`config.mk`:
```
export PLATFORM = asap7
export DESIGN_NAME = uart_rx_reader
export DESIGN_NICKNAME = d
export VERILOG_FILES = /design/src/rtl/uart_pkg.sv /design/src/rtl/uart_rx_fifo.sv /design/src/rtl/uart_rx_reader.sv
export SDC_FILE = /design/constraint.sdc
export NUM_CORES = 1
export LEC_CHECK = 0
export BUFFER_PORTS_ARGS = -buffer_cell BUFx2_ASAP7_75t_R
export CAP_MARGIN = 5
export CORE_ASPECT_RATIO = 1.75
export CORE_MARGIN = 2.5
export CORE_UTILIZATION = 45
export CORNER = BC
export CTS_BUF_LIST = BUFx2_ASAP7_75t_R BUFx4_ASAP7_75t_R BUFx8_ASAP7_75t_R
export DETAILED_ROUTE_END_ITERATION = 12
export GPL_TIMING_DRIVEN = 0
export PLACE_DENSITY = 0.66
export SETUP_SLACK_MARGIN = 40.0
export SLEW_MARGIN = 20
export SYNTH_ARGS = -nofsm -noshare
export SYNTH_HDL_FRONTEND = slang
export SYNTH_HIERARCHICAL = 1
export SYNTH_MINIMUM_KEEP_SIZE = 0
export SYNTH_SLANG_ARGS = --single-unit
export TNS_END_PERCENT = 10
```
`constraint.sdc`:
```
# times in ps, capacitances in fF
create_clock -name clk -period 270 [get_ports clk]
set_input_delay 13.5 -clock clk [delete_from_list [all_inputs] [get_ports clk]]
set_output_delay 13.5 -clock clk [all_outputs]
set_load 5 [all_outputs]
```
`src/rtl/uart_pkg.sv`:
```
// Shared types and helpers for the UART receive reader.
// Holds the reader FSM state enum and the FIFO pointer-width helper.
package uart_pkg;

  typedef enum logic {
    IDLE  = 1'b0,
    CLEAR = 1'b1
  } rx_state_e;

  function automatic int ptr_w(input int depth);
    return (depth > 1) ? $clog2(depth) : 1;
  endfunction

endpackage

```
`src/rtl/uart_rx_fifo.sv`:
```
// Show-ahead FIFO: head is visible on data_o whenever not empty.
// Ports: clk_i, rst_i (async high), push_i/data_i, pop_i/data_o, full_o, empty_o, count_o.
module uart_rx_fifo
  import uart_pkg::*;
#(
  parameter int WIDTH = 9,
  parameter int DEPTH = 4,
  localparam int PW = ptr_w(DEPTH)
) (
  input  logic             clk_i,
  input  logic             rst_i,
  input  logic             push_i,
  input  logic [WIDTH-1:0] data_i,
  input  logic             pop_i,
  output logic [WIDTH-1:0] data_o,
  output logic             full_o,
  output logic             empty_o,
  output logic [PW:0]      count_o
);

  logic [WIDTH-1:0] mem_q [DEPTH];
  logic [PW-1:0]    wr_q, rd_q;
  logic [PW:0]      cnt_q, cnt_d;
  logic             do_push, do_pop;

  assign full_o  = (cnt_q == DEPTH[PW:0]);
  assign empty_o = (cnt_q == '0);
  assign count_o = cnt_q;
  assign data_o  = mem_q[rd_q];

  // A push into a full FIFO is legal when the head leaves on the same edge.
  assign do_pop  = pop_i & ~empty_o;
  assign do_push = push_i & (~full_o | do_pop);

  always_comb begin
    cnt_d = cnt_q;
    unique case ({do_push, do_pop})
      2'b10:   cnt_d = cnt_q + 1'b1;
      2'b01:   cnt_d = cnt_q - 1'b1;
      default: cnt_d = cnt_q;
    endcase
  end

  // Pointers wrap naturally because DEPTH is a power of two.
  always_ff @(posedge clk_i or posedge rst_i) begin
    if (rst_i) begin
      for (int i = 0; i < DEPTH; i++) mem_q[i] <= '0;
      wr_q  <= '0;
      rd_q  <= '0;
      cnt_q <= '0;
    end else begin
      if (do_push) begin
        mem_q[wr_q] <= data_i;
        wr_q        <= wr_q + 1'b1;
      end
      if (do_pop) rd_q <= rd_q + 1'b1;
      cnt_q <= cnt_d;
    end
  end

endmodule

```
`src/rtl/uart_rx_reader.sv`:
```
// Captures UART RX bytes into a show-ahead FIFO and pulses Clear_RX_Flag.
// Ports: UART side (DATARX, RX_FLAG, ParityError, Clear_RX_Flag), stream
// (m_data, m_perr, m_valid, m_ready), status (fifo_count, overflow,
// clear_overflow, perr_count). Macro UART_RX_DROP_PERR_EN discards
// parity-error bytes instead of queueing them.
module uart_rx_reader
  import uart_pkg::*;
#(
  parameter int WORD_LENGTH   = 8,
  parameter int FIFO_DEPTH    = 4,
  parameter int ERR_CNT_WIDTH = 8
) (
  input  logic                         clk,
  input  logic                         reset,
  input  logic [WORD_LENGTH-1:0]       DATARX,
  input  logic                         RX_FLAG,
  input  logic                         ParityError,
  output logic                         Clear_RX_Flag,
  output logic [WORD_LENGTH-1:0]       m_data,
  output logic                         m_perr,
  output logic                         m_valid,
  input  logic                         m_ready,
  output logic [$clog2(FIFO_DEPTH):0]  fifo_count,
  output logic                         overflow,
  input  logic                         clear_overflow,
  output logic [ERR_CNT_WIDTH-1:0]     perr_count
);

  rx_state_e                state_q;
  logic                     overflow_q;
  logic [ERR_CNT_WIDTH-1:0] perr_q;
  logic                     capture, keep, push_req, pop;
  logic                     full, empty, ov_set;
  logic [WORD_LENGTH:0]     head;

  assign capture = (state_q == IDLE) & RX_FLAG;

`ifdef UART_RX_DROP_PERR_EN
  assign keep   = ~ParityError;
  assign m_perr = 1'b0;
`else
  assign keep   = 1'b1;
  assign m_perr = head[WORD_LENGTH];
`endif

  assign push_req = capture & keep;
  assign pop      = ~empty & m_ready;
  assign ov_set   = push_req & full & ~pop;

  uart_rx_fifo #(
    .WIDTH (WORD_LENGTH + 1),
    .DEPTH (FIFO_DEPTH)
  ) u_fifo (
    .clk_i   (clk),
    .rst_i   (reset),
    .push_i  (push_req),
    .data_i  ({ParityError, DATARX}),
    .pop_i   (m_ready),
    .data_o  (head),
    .full_o  (full),
    .empty_o (empty),
    .count_o (fifo_count)
  );

  assign m_data        = head[WORD_LENGTH-1:0];
  assign m_valid       = ~empty;
  assign Clear_RX_Flag = (state_q == CLEAR);
  assign overflow      = overflow_q;
  assign perr_count    = perr_q;

  // CLEAR ignores RX_FLAG: the UART may still show the byte just taken.
  always_ff @(posedge clk or posedge reset) begin
    if (reset) begin
      state_q    <= IDLE;
      overflow_q <= 1'b0;
      perr_q     <= '0;
    end else begin
      unique case (state_q)
        IDLE:    if (RX_FLAG) state_q <= CLEAR;
        CLEAR:   state_q <= IDLE;
        default: state_q <= IDLE;
      endcase
      if (ov_set)              overflow_q <= 1'b1;
      else if (clear_overflow) overflow_q <= 1'b0;
      if (capture & ParityError & ~&perr_q)
        perr_q <= perr_q + 1'b1;
    end
  end

endmodule
```
; After elaboration in Yosys (flattened, before gate mapping)
; Index checks and enable logic that the tools add are counted.
[op_classes]
addsub = 5
magnitude_cmp = 3
n_eq_ne = 3
mux = 11
bitwise = 14
reduce_logical = 6
[ops]
columns = cell, n
row1 = 36-bit bitwise mux, 1
row2 = 9-bit two-way mux, 3
row3 = 9-bit binary-select mux with 2-bit select, 1
row4 = 9-bit demux with 2-bit select, 1
row5 = "8-bit by 1-bit adder with 8-bit output, second input constant", 1
row6 = 8-bit AND reduction, 1
row7 = 1-bit AND, 7
row8 = "3-bit greater-or-equal comparator, second input constant", 2
row9 = 2-bit NOT with 3-bit output, 2
row10 = 3-bit one-hot mux with 2 select lines, 1
row11 = "2-bit by 1-bit adder with 2-bit output, second input constant", 2
row12 = 1-bit NOT, 4
row13 = 2-bit nonzero test, 2
row14 = "3-bit by 1-bit adder with 3-bit output, second input constant", 1
row15 = "3-bit == test, second input constant", 1
row16 = 3-bit zero test, 1
row17 = "3-bit by 1-bit less-than comparator with 1-bit output, second input constant", 1
row18 = 1-bit two-way mux, 3
row19 = "3-bit by 1-bit subtractor with 3-bit output, second input constant", 1
row20 = "2-bit by 1-bit == test with 1-bit output, second input constant", 1
row21 = "2-bit == test, second input constant", 1
row22 = 1-bit one-hot mux with 2 select lines, 1
row23 = 1-bit logical AND, 1
row24 = 1-bit zero test, 1
row25 = 1-bit bitwise OR, 1
[totals]
regBits = 53
input_bits = 14
output_inout_bits = 23
wordCells = 52

; Longest topological paths before layout
; Gate-level depths: netlist of the first run.
[depth]
ltp_word = 7
depth_mapped = 8
depth_no_buf = 6

; Modules after synthesis
; The synthesis of the first run kept the hierarchy.
[by_module_without_submodules]
columns = module, instances, cells_per_inst, area_each_um2, seq_area_each_um2
row1 = uart_rx_fifo, 1, 258, 34.773, 16.300
row2 = uart_rx_reader, 1, 57, 7.640, 3.791

; Least setup slack after synthesis of the first run
; OpenSTA, ideal clock, no wires.
[synth_path]
path_kind = register to register
from = register state_q (netlist: Clear_RX_Flag)
to = register u_fifo/mem_q[18] (netlist bit)
setup_time_ps = 14.7
arrival_ps = 175.1
required_time_ps = 255.3
slack_ps = 80.2
stages_incl_launch_ff = 9
path_buffers = 2
synth_period_minus_slack_ps = 189.8
path_cell_list = DFFASRHQNx1 > NAND2x1 > INVx1 > BUFx6f > INVx3 > OR3x1 > BUFx3 > NOR2x1 > OA21x2
[synth_between]
elab_chain_len = 3
[synth_lines]
columns = item, line_no
row1 = "start, declared", uart_rx_reader.sv:29  ; rx_state_e state_q;
row2 = "start signal, assigned", uart_rx_reader.sv:74  ; state_q <= IDLE;
row3 = "start signal, assigned", uart_rx_reader.sv:79  ; IDLE: if (RX_FLAG) state_q <= CLEAR;
row4 = "start signal, assigned", uart_rx_reader.sv:80  ; CLEAR: state_q <= IDLE;
row5 = 1-bit NOT, --
row6 = 1-bit AND, uart_rx_reader.sv:36  ; assign capture = (state_q == IDLE) & RX_FLAG;
row7 = net capture, uart_rx_reader.sv:32  ; logic capture, keep, push_req, pop;
row8 = 1-bit AND, uart_rx_fifo.sv:33  ; assign do_push = push_i & (~full_o | do_pop);
row9 = "end signal, assigned by index", uart_rx_fifo.sv:53  ; mem_q[wr_q] <= data_i;
row10 = "end, declared", uart_rx_fifo.sv:21  ; logic [WIDTH-1:0] mem_q [DEPTH];
; The timed path passes the listed nets, and every way through them passes these cells.
; A chain may end at the register's enable or synchronous reset.

; Worst setup path after layout of the first run
[layout_path]
from = register state_q (netlist: Clear_RX_Flag)
to = register u_fifo/mem_q[26] (netlist bit)
; Same word-level chain as after synthesis.

==> metrics.cfg, run 1 <==
[pwr]
p_comb_share_pct = 56.2
p_per_area_nw_per_um2 = 31700
total_power_mw = 1.66
pwr-share-seq_pct = 35.2
p_switching_uw = 663
p_clk_share_pct = 8.6
netSwitchingFraction_pct = 39.9
vdd.ir_drop.worst_mv = 4.71
p_leak_nw = 25.4
internal-power_uw = 999

[floorplan]
die_area_um2 = 220
core_um2 = 90.5
rows = 46
start_util_pct = 46.8
dieWidth_um = 12.3
die_h_um = 17.8
io_pins = 37

[cts]
cts_setup_buffers = 0
cts_root_buf = BUFx4
clk_path_buf_depth = 2
clock_sinks = 53
h-tree-depth = 2
cts_tree = done
clk_pin_slew_ps = 21
insertion_delay_ps = 44
cts_inserted_buffers = 5

[place]
place_inst = 494
gp_congestion = 0.535
portBuffers = 36
dp_hpwl_um = 679

[finish]
drive_gt1_share_pct = 36.3
final_common_cell = BUFx2
num_antenna_cells = 0
most-common-layout-cells = BUFx2, DFFASRHQNx1, TIEHIx1, INVx1, OA21x2
multi_input_area_um2 = 18.0
num-nets-final = 447
nFillCells = 559
syn_to_final_growth_pct = 23.6
fin_cells = 525
finalCoreUtilization_pct = 57.9
ff_latch_area_um2 = 20.1

[yosys]
syn_inst = 315
synth.top_cell.area_share_pct = 47.4
ys.flop_type = DFFASRHQNx1
async_flop_share_pct = 100
yosys_warnings = 33
synth-seq-cells = 53
synth.area.top_cells = DFFASRHQNx1, OA21x2, AO21x1
syn_area_per_cell_um2 = 0.135
ys_types = 29
synth_largest_area_cell = DFFASRHQNx1
synth.yosys.seq_area_share_pct = 47.4
syn_area_um2 = 42.4

[hold_path]
min_from = ParityError
min_path_type = input pin to flop
hold-path-cell-count = 3
hold_end = u_fifo/mem_q[35]$_DFFE_PP0P_

[timing]
fmax_ghz = 4.51
setup_violations = 0
tightest_slew_ps = 151
post-route-period-util_pct = 82.2
slew_violations = 0
fin_crit_ps = 222
fin_setup_tns_ps = 0
final_hold_viol_count = 0
skew_ps = 2.69
relSlewSlack_pct = 52.7
holdWs_ps = 2.85
rsz0062_at_grt = true

[global_route]
grt_pass1_wl_mm = 1.56
grt_max_degree = 44
grtUsageTotal_pct = 5.53
grt_pass1_vias = 2997
grt_overflow = 0

[routing]
m2_length_um = 330
dr.pass1.iters = 3
drc = 0
drt_iter0_markers = 84
ant_nets = 0
wl_per_cell_um = 1.88
wl_m4_um = 119
wl_um = 989
wl_m3_um = 520
vias_per_cell = 6.01
vias = 3157

[setup_path]
path_cells = NAND2x1, INVx1, BUFx6f, INVx3, OR3x1, BUFx3, NOR2x1, OA21x2
startpoint_type = flop
critical_path_class = flop to flop
worstPathBufferInverterCount = 4
crit_family = simple AND/OR/NAND/NOR gates
cp_slowest_cell = DFFASRHQNx1
slowest_delay_ps = 50
required_ps = 301
rr_worst_depth = 8
rr_startpoint = Clear_RX_Flag$_DFF_PP0_
cp.arrival_ps = 253
rr_endpoint = u_fifo/mem_q[26]$_DFFE_PP0P_
crit_fanout = 10
crit_path_end_kind = flop
regToRegSetupSlack_ps = 48

[job]
maxCapViolations = 0

[outcome]
outcome = finished clean

## worst reg2reg max path, stage by stage (launching register included)
cell and delay (ps):
DFFASRHQNx1 50, NAND2x1 11, INVx1 15, BUFx6f 19, INVx3 10, OR3x1 22, BUFx3 21, NOR2x1 34
OA21x2 27
## layout make-up
type | instances | area share (%)
Tap cell | 92 | 5.12
Inverter | 60 | 5.34
Sequential cell | 53 | 38.3
Clock inverter | 2 | 0.250
Buffer | 16 | 2.89
Tie cell | 53 | 4.42
Multi-Input combinational cell | 184 | 34.3
Clock buffer | 5 | 0.974
Timing Repair Buffer | 60 | 8.34
## how the worst max path moves through the flow
stage | slack [ps] | depth (start not counted) | to | startpoint
after floorplan | 80 | 8 | u_fifo/mem_q[18]$_DFFE_PP0P_ | Clear_RX_Flag$_DFF_PP0_
after global placement | 54 | 8 | u_fifo/mem_q[19]$_DFFE_PP0P_ | Clear_RX_Flag$_DFF_PP0_
after detailed placement | 53 | 8 | u_fifo/mem_q[25]$_DFFE_PP0P_ | Clear_RX_Flag$_DFF_PP0_
after CTS | 44 | 5 | m_perr | u_fifo/rd_q[0]$_DFFE_PP0P_
after global routing | 40 | 8 | u_fifo/mem_q[25]$_DFFE_PP0P_ | Clear_RX_Flag$_DFF_PP0_
final | 48 | 8 | u_fifo/mem_q[26]$_DFFE_PP0P_ | Clear_RX_Flag$_DFF_PP0_
## synthesized netlist by cell type, types with 4 or more instances
cell,count
DFFASRHQNx1,53
OR3x1,26
INVx1,55
NOR2x1,14
OR2x2,5
XNOR2x2,4
BUFx2,9
OA21x2,43
AO21x1,37
OAI21x1,4
OA211x2,10
NAND2x1,14
AND3x1,11
## stage by stage
| step | cell area (um^2) | setup slack (ps) |
|---|---|---|
| 6_report | 52.4 | 48.2 |
| 2_1_floorplan | 44.6 | 80.2 |
| 3_5_place_dp | 50.0 | 53.0 |
| 4_1_cts | 52.4 | 43.8 |
| 3_3_place_gp | 50.0 | 53.8 |
| 5_1_grt | 52.4 | 39.8 |
## routing by layer
| metal | part of all wire [%] | GRT usage, % |
|---|---|---|
| M4 | 12 | 2.55 |
| M7 | 0 | 0 |
| M6 | 0 | 0 |
| M2 | 33 | 10.9 |
| M5 | 1.9 | 1.26 |
| M3 | 53 | 12.0 |
## state kept, by name, summed over array words and instances (netlist names)
| name | count |
|---|---|
| overflow | 1 |
| u_fifo/rd_q | 2 |
| Clear_RX_Flag | 1 |
| u_fifo/wr_q | 2 |
| u_fifo/mem_q | 36 |
| perr_count | 8 |
| u_fifo/count_o | 3 |
## power by group through the flow
stage,clock [mW],sequential [mW],combinational [mW]
after floorplan,0,0.585,0.763
after global placement,0,0.594,0.923
after detailed placement,0,0.595,0.928
after CTS,0.144,0.585,0.941
after global routing,0.152,0.593,0.982
final,0.143,0.584,0.935
## what timing repair did
action / 4_1_cts / 5_1_grt
setup endpoints to repair: 9 / 12
hold buffers: 24 / 0
resized for setup: 2 / 2
hold endpoints to repair: 47 / 0
## logic make-up (layout without fill, tap and decap cells)
| logic type | Yosys count | after routing | share of synthesized area [%] |
|---|---|---|---|
| AO/OA/AOI/OAI | 97 | 97 | 22.7 |
| AND/OR/NAND/NOR | 81 | 81 | 17.4 |
| buffers and inverters | 76 | 143 | 10.0 |
| flip-flops | 53 | 53 | 47.4 |
| XOR/XNOR | 6 | 6 | 2.34 |
| other | 2 | 53 | 0.206 |
Note: power is estimated with default switching activity, not from simulation.
==> run 2, diff against run 1 <==
==> constraint.sdc (replaced) <==
# times in ps, capacitances in fF
create_clock -name clk -period 230 [get_ports clk]
set_input_delay 11.5 -clock clk [delete_from_list [all_inputs] [get_ports clk]]
set_output_delay 11.5 -clock clk [all_outputs]
set_load 5 [all_outputs]
==> run 2 against run 1 <==
Compared with the run above: clock skew about the same; clock-buffer cell count unchanged; combinational power up 27%.
==> metrics.cfg, run 2 (synthesis gave the netlist of run 1 again) <==
[cts]
insertion_delay_ps = 44  ; about the same
clock_sinks = 53  ; unchanged
clk_pin_slew_ps = 21  ; about the same
cts_tree = done
cts_inserted_buffers = 5  ; unchanged
clk_path_buf_depth = 2  ; unchanged
cts_root_buf = BUFx4
h-tree-depth = 2  ; unchanged

[floorplan]
core_um2 = 90.5  ; unchanged
io_pins = 37  ; unchanged
die_area_um2 = 220  ; unchanged
die_h_um = 17.8  ; unchanged
start_util_pct = 46.8  ; unchanged
rows = 46  ; unchanged
dieWidth_um = 12.3  ; unchanged

[hold_path]
min_from = RX_FLAG
hold-path-cell-count = 4  ; +1
hold_end = perr_count[0]$_DFFE_PP0P_
min_path_type = input pin to flop

[pwr]
total_power_mw = 2.04  ; +23%
p_per_area_nw_per_um2 = 37400  ; +18%
p_leak_nw = 27.5  ; +8.2%
vdd.ir_drop.worst_mv = 5.50  ; +17%

[global_route]
grt_pass1_vias = 3058  ; +2.0%
grt_overflow = 0  ; unchanged
grt_pass1_wl_mm = 1.58  ; +1.7%
grtUsageTotal_pct = 5.62  ; +0.096 points
grt_max_degree = 44  ; unchanged

[finish]
top_register = u_fifo/mem_q
fin_cells = 538  ; +2.5%
finalCoreUtilization_pct = 60.2  ; +2.3 points
final_common_cell = BUFx2
syn_to_final_growth_pct = 28.4
largest_reg_flops = 36  ; unchanged
num-nets-final = 460  ; +2.9%
most-common-layout-cells = BUFx2, DFFASRHQNx1, TIEHIx1
drive_gt1_share_pct = 38.8  ; +2.5 points
num_antenna_cells = 0  ; unchanged

[timing]
post-route-period-util_pct = 89.2
relSlewSlack_pct = 54.0  ; +1.3 points
final_hold_viol_count = 0  ; unchanged
fin_crit_ps = 205
tightest_slew_ps = 147  ; -4.23 ps
rsz0062_at_grt = true
fin_setup_tns_ps = 0  ; unchanged
slew_violations = 0  ; unchanged
skew_ps = 2.66  ; -0.0272 ps
fmax_ghz = 4.88
setup_violations = 0  ; unchanged
holdWs_ps = 1.84  ; -1.01 ps

[setup_path]
startpoint_type = flop
rr_endpoint = u_fifo/mem_q[17]$_DFFE_PP0P_
critical_path_class = flop to output port
slowest_delay_ps = 49  ; -2 ps
rr_worst_depth = 7  ; -1
rr_startpoint = Clear_RX_Flag$_DFF_PP0_
crit_fanout = 5  ; -5
cp_slowest_cell = DFFASRHQNx1
path_common_cell = BUFx6f
regToRegSetupSlack_ps = 39  ; -9 ps
crit_path_end_kind = output port
path_cells = BUFx6f, BUFx6f, NAND2x1, OA211x2, AO21x1, BUFx3
required_ps = 219  ; -83 ps
cp.arrival_ps = 194  ; -59 ps

[place]
gp_congestion = 0.535  ; unchanged
place_inst = 494  ; unchanged
portBuffers = 36  ; unchanged
dp_hpwl_um = 679  ; unchanged

[routing]
dr.pass1.iters = 2  ; -1
wl_mm = 1.03  ; +3.8%
vias = 3269  ; +3.5%
vias_per_cell = 6.08  ; +1.0%
drt_iter0_markers = 83  ; -1.2%
drc = 0  ; unchanged
ant_nets = 0  ; unchanged
wl_per_cell_um = 1.91  ; +1.3%

[outcome]
outcome = finished clean

[job]
maxCapViolations = 0  ; unchanged

[run 2: cell count changes in the layout (fill, tap and decap cells not counted), sizes merged]
cell	change
NAND2	+1
BUF	+10
NOR2	+2
[run 2: critical path, delay by kind of cell, from the launching register on]
family	cells	cell delay (ps)
compound gates	2	43
flops	1	49
buf+inv	3	49
simple gates	1	6
[run 2: final cells by class]
type / instances / area (um^2)
timing repair buffer: 70 / 5.53
inverter: 60 / 2.86
fill: 554 / 36.1
clock inverter: 2 / 0.131
buffer: 16 / 1.85
sequential: 53 / 20.1
tap: 92 / 2.68
multi-input combinational: 187 / 18.5
clock buffer: 5 / 0.510
tie: 53 / 2.32
[run 2: worst max path at each step]
| stage | start | endpoint | slack [ps] | cells past startpoint |
|---|---|---|---|---|
| 2_1_floorplan | Clear_RX_Flag$_DFF_PP0_ | u_fifo/mem_q[18]$_DFFE_PP0P_ | 40 | 8 |
| 3_3_place_gp | Clear_RX_Flag$_DFF_PP0_ | u_fifo/mem_q[19]$_DFFE_PP0P_ | 14 | 8 |
| 3_5_place_dp | Clear_RX_Flag$_DFF_PP0_ | u_fifo/mem_q[25]$_DFFE_PP0P_ | 13 | 8 |
| 4_1_cts | u_fifo/rd_q[0]$_DFFE_PP0P_ | m_data[1] | 25 | 5 |
| 5_1_grt | u_fifo/rd_q[0]$_DFFE_PP0P_ | m_data[1] | 20 | 5 |
| 6_report | u_fifo/rd_q[0]$_DFFE_PP0P_ | m_perr | 25 | 6 |
[run 2: where the power goes]
| group | switching (mW) | total [mW] | internal (mW) | leakage (nW) |
|---|---|---|---|---|
| clock | 0.112 | 0.169 | 0.0566 | 0.462 |
| combinational | 0.590 | 1.19 | 0.598 | 20.6 |
| sequential | 0.0996 | 0.682 | 0.583 | 6.43 |
[run 2: through the flow]
stage,setup WS [ps],cell area [um^2]
after floorplan,40.2,44.6
after global placement,13.8,50.0
after detailed placement,13.0,50.0
after CTS,25.0,53.5
after global routing,20.0,54.5
final,24.9,54.5
[run 2: what timing repair did]
action                                 CTS  global route
pin swaps                                1             4
hold buffers                            25             0
gates resized for setup                 22            13
gates cloned                             2             2
setup buffers                            3             5
endpoints found under the hold margin   48             0
setup endpoints to repair               45            45
[run 2: layer usage]
layer	track usage, %	vias up	routed length [um]
M7	0	-	0
M1	-	1237	-
M5	1.26	0	19
M2	10.9	1822	351
M3	12.3	191	548
M6	0	0	0
M4	2.61	19	107
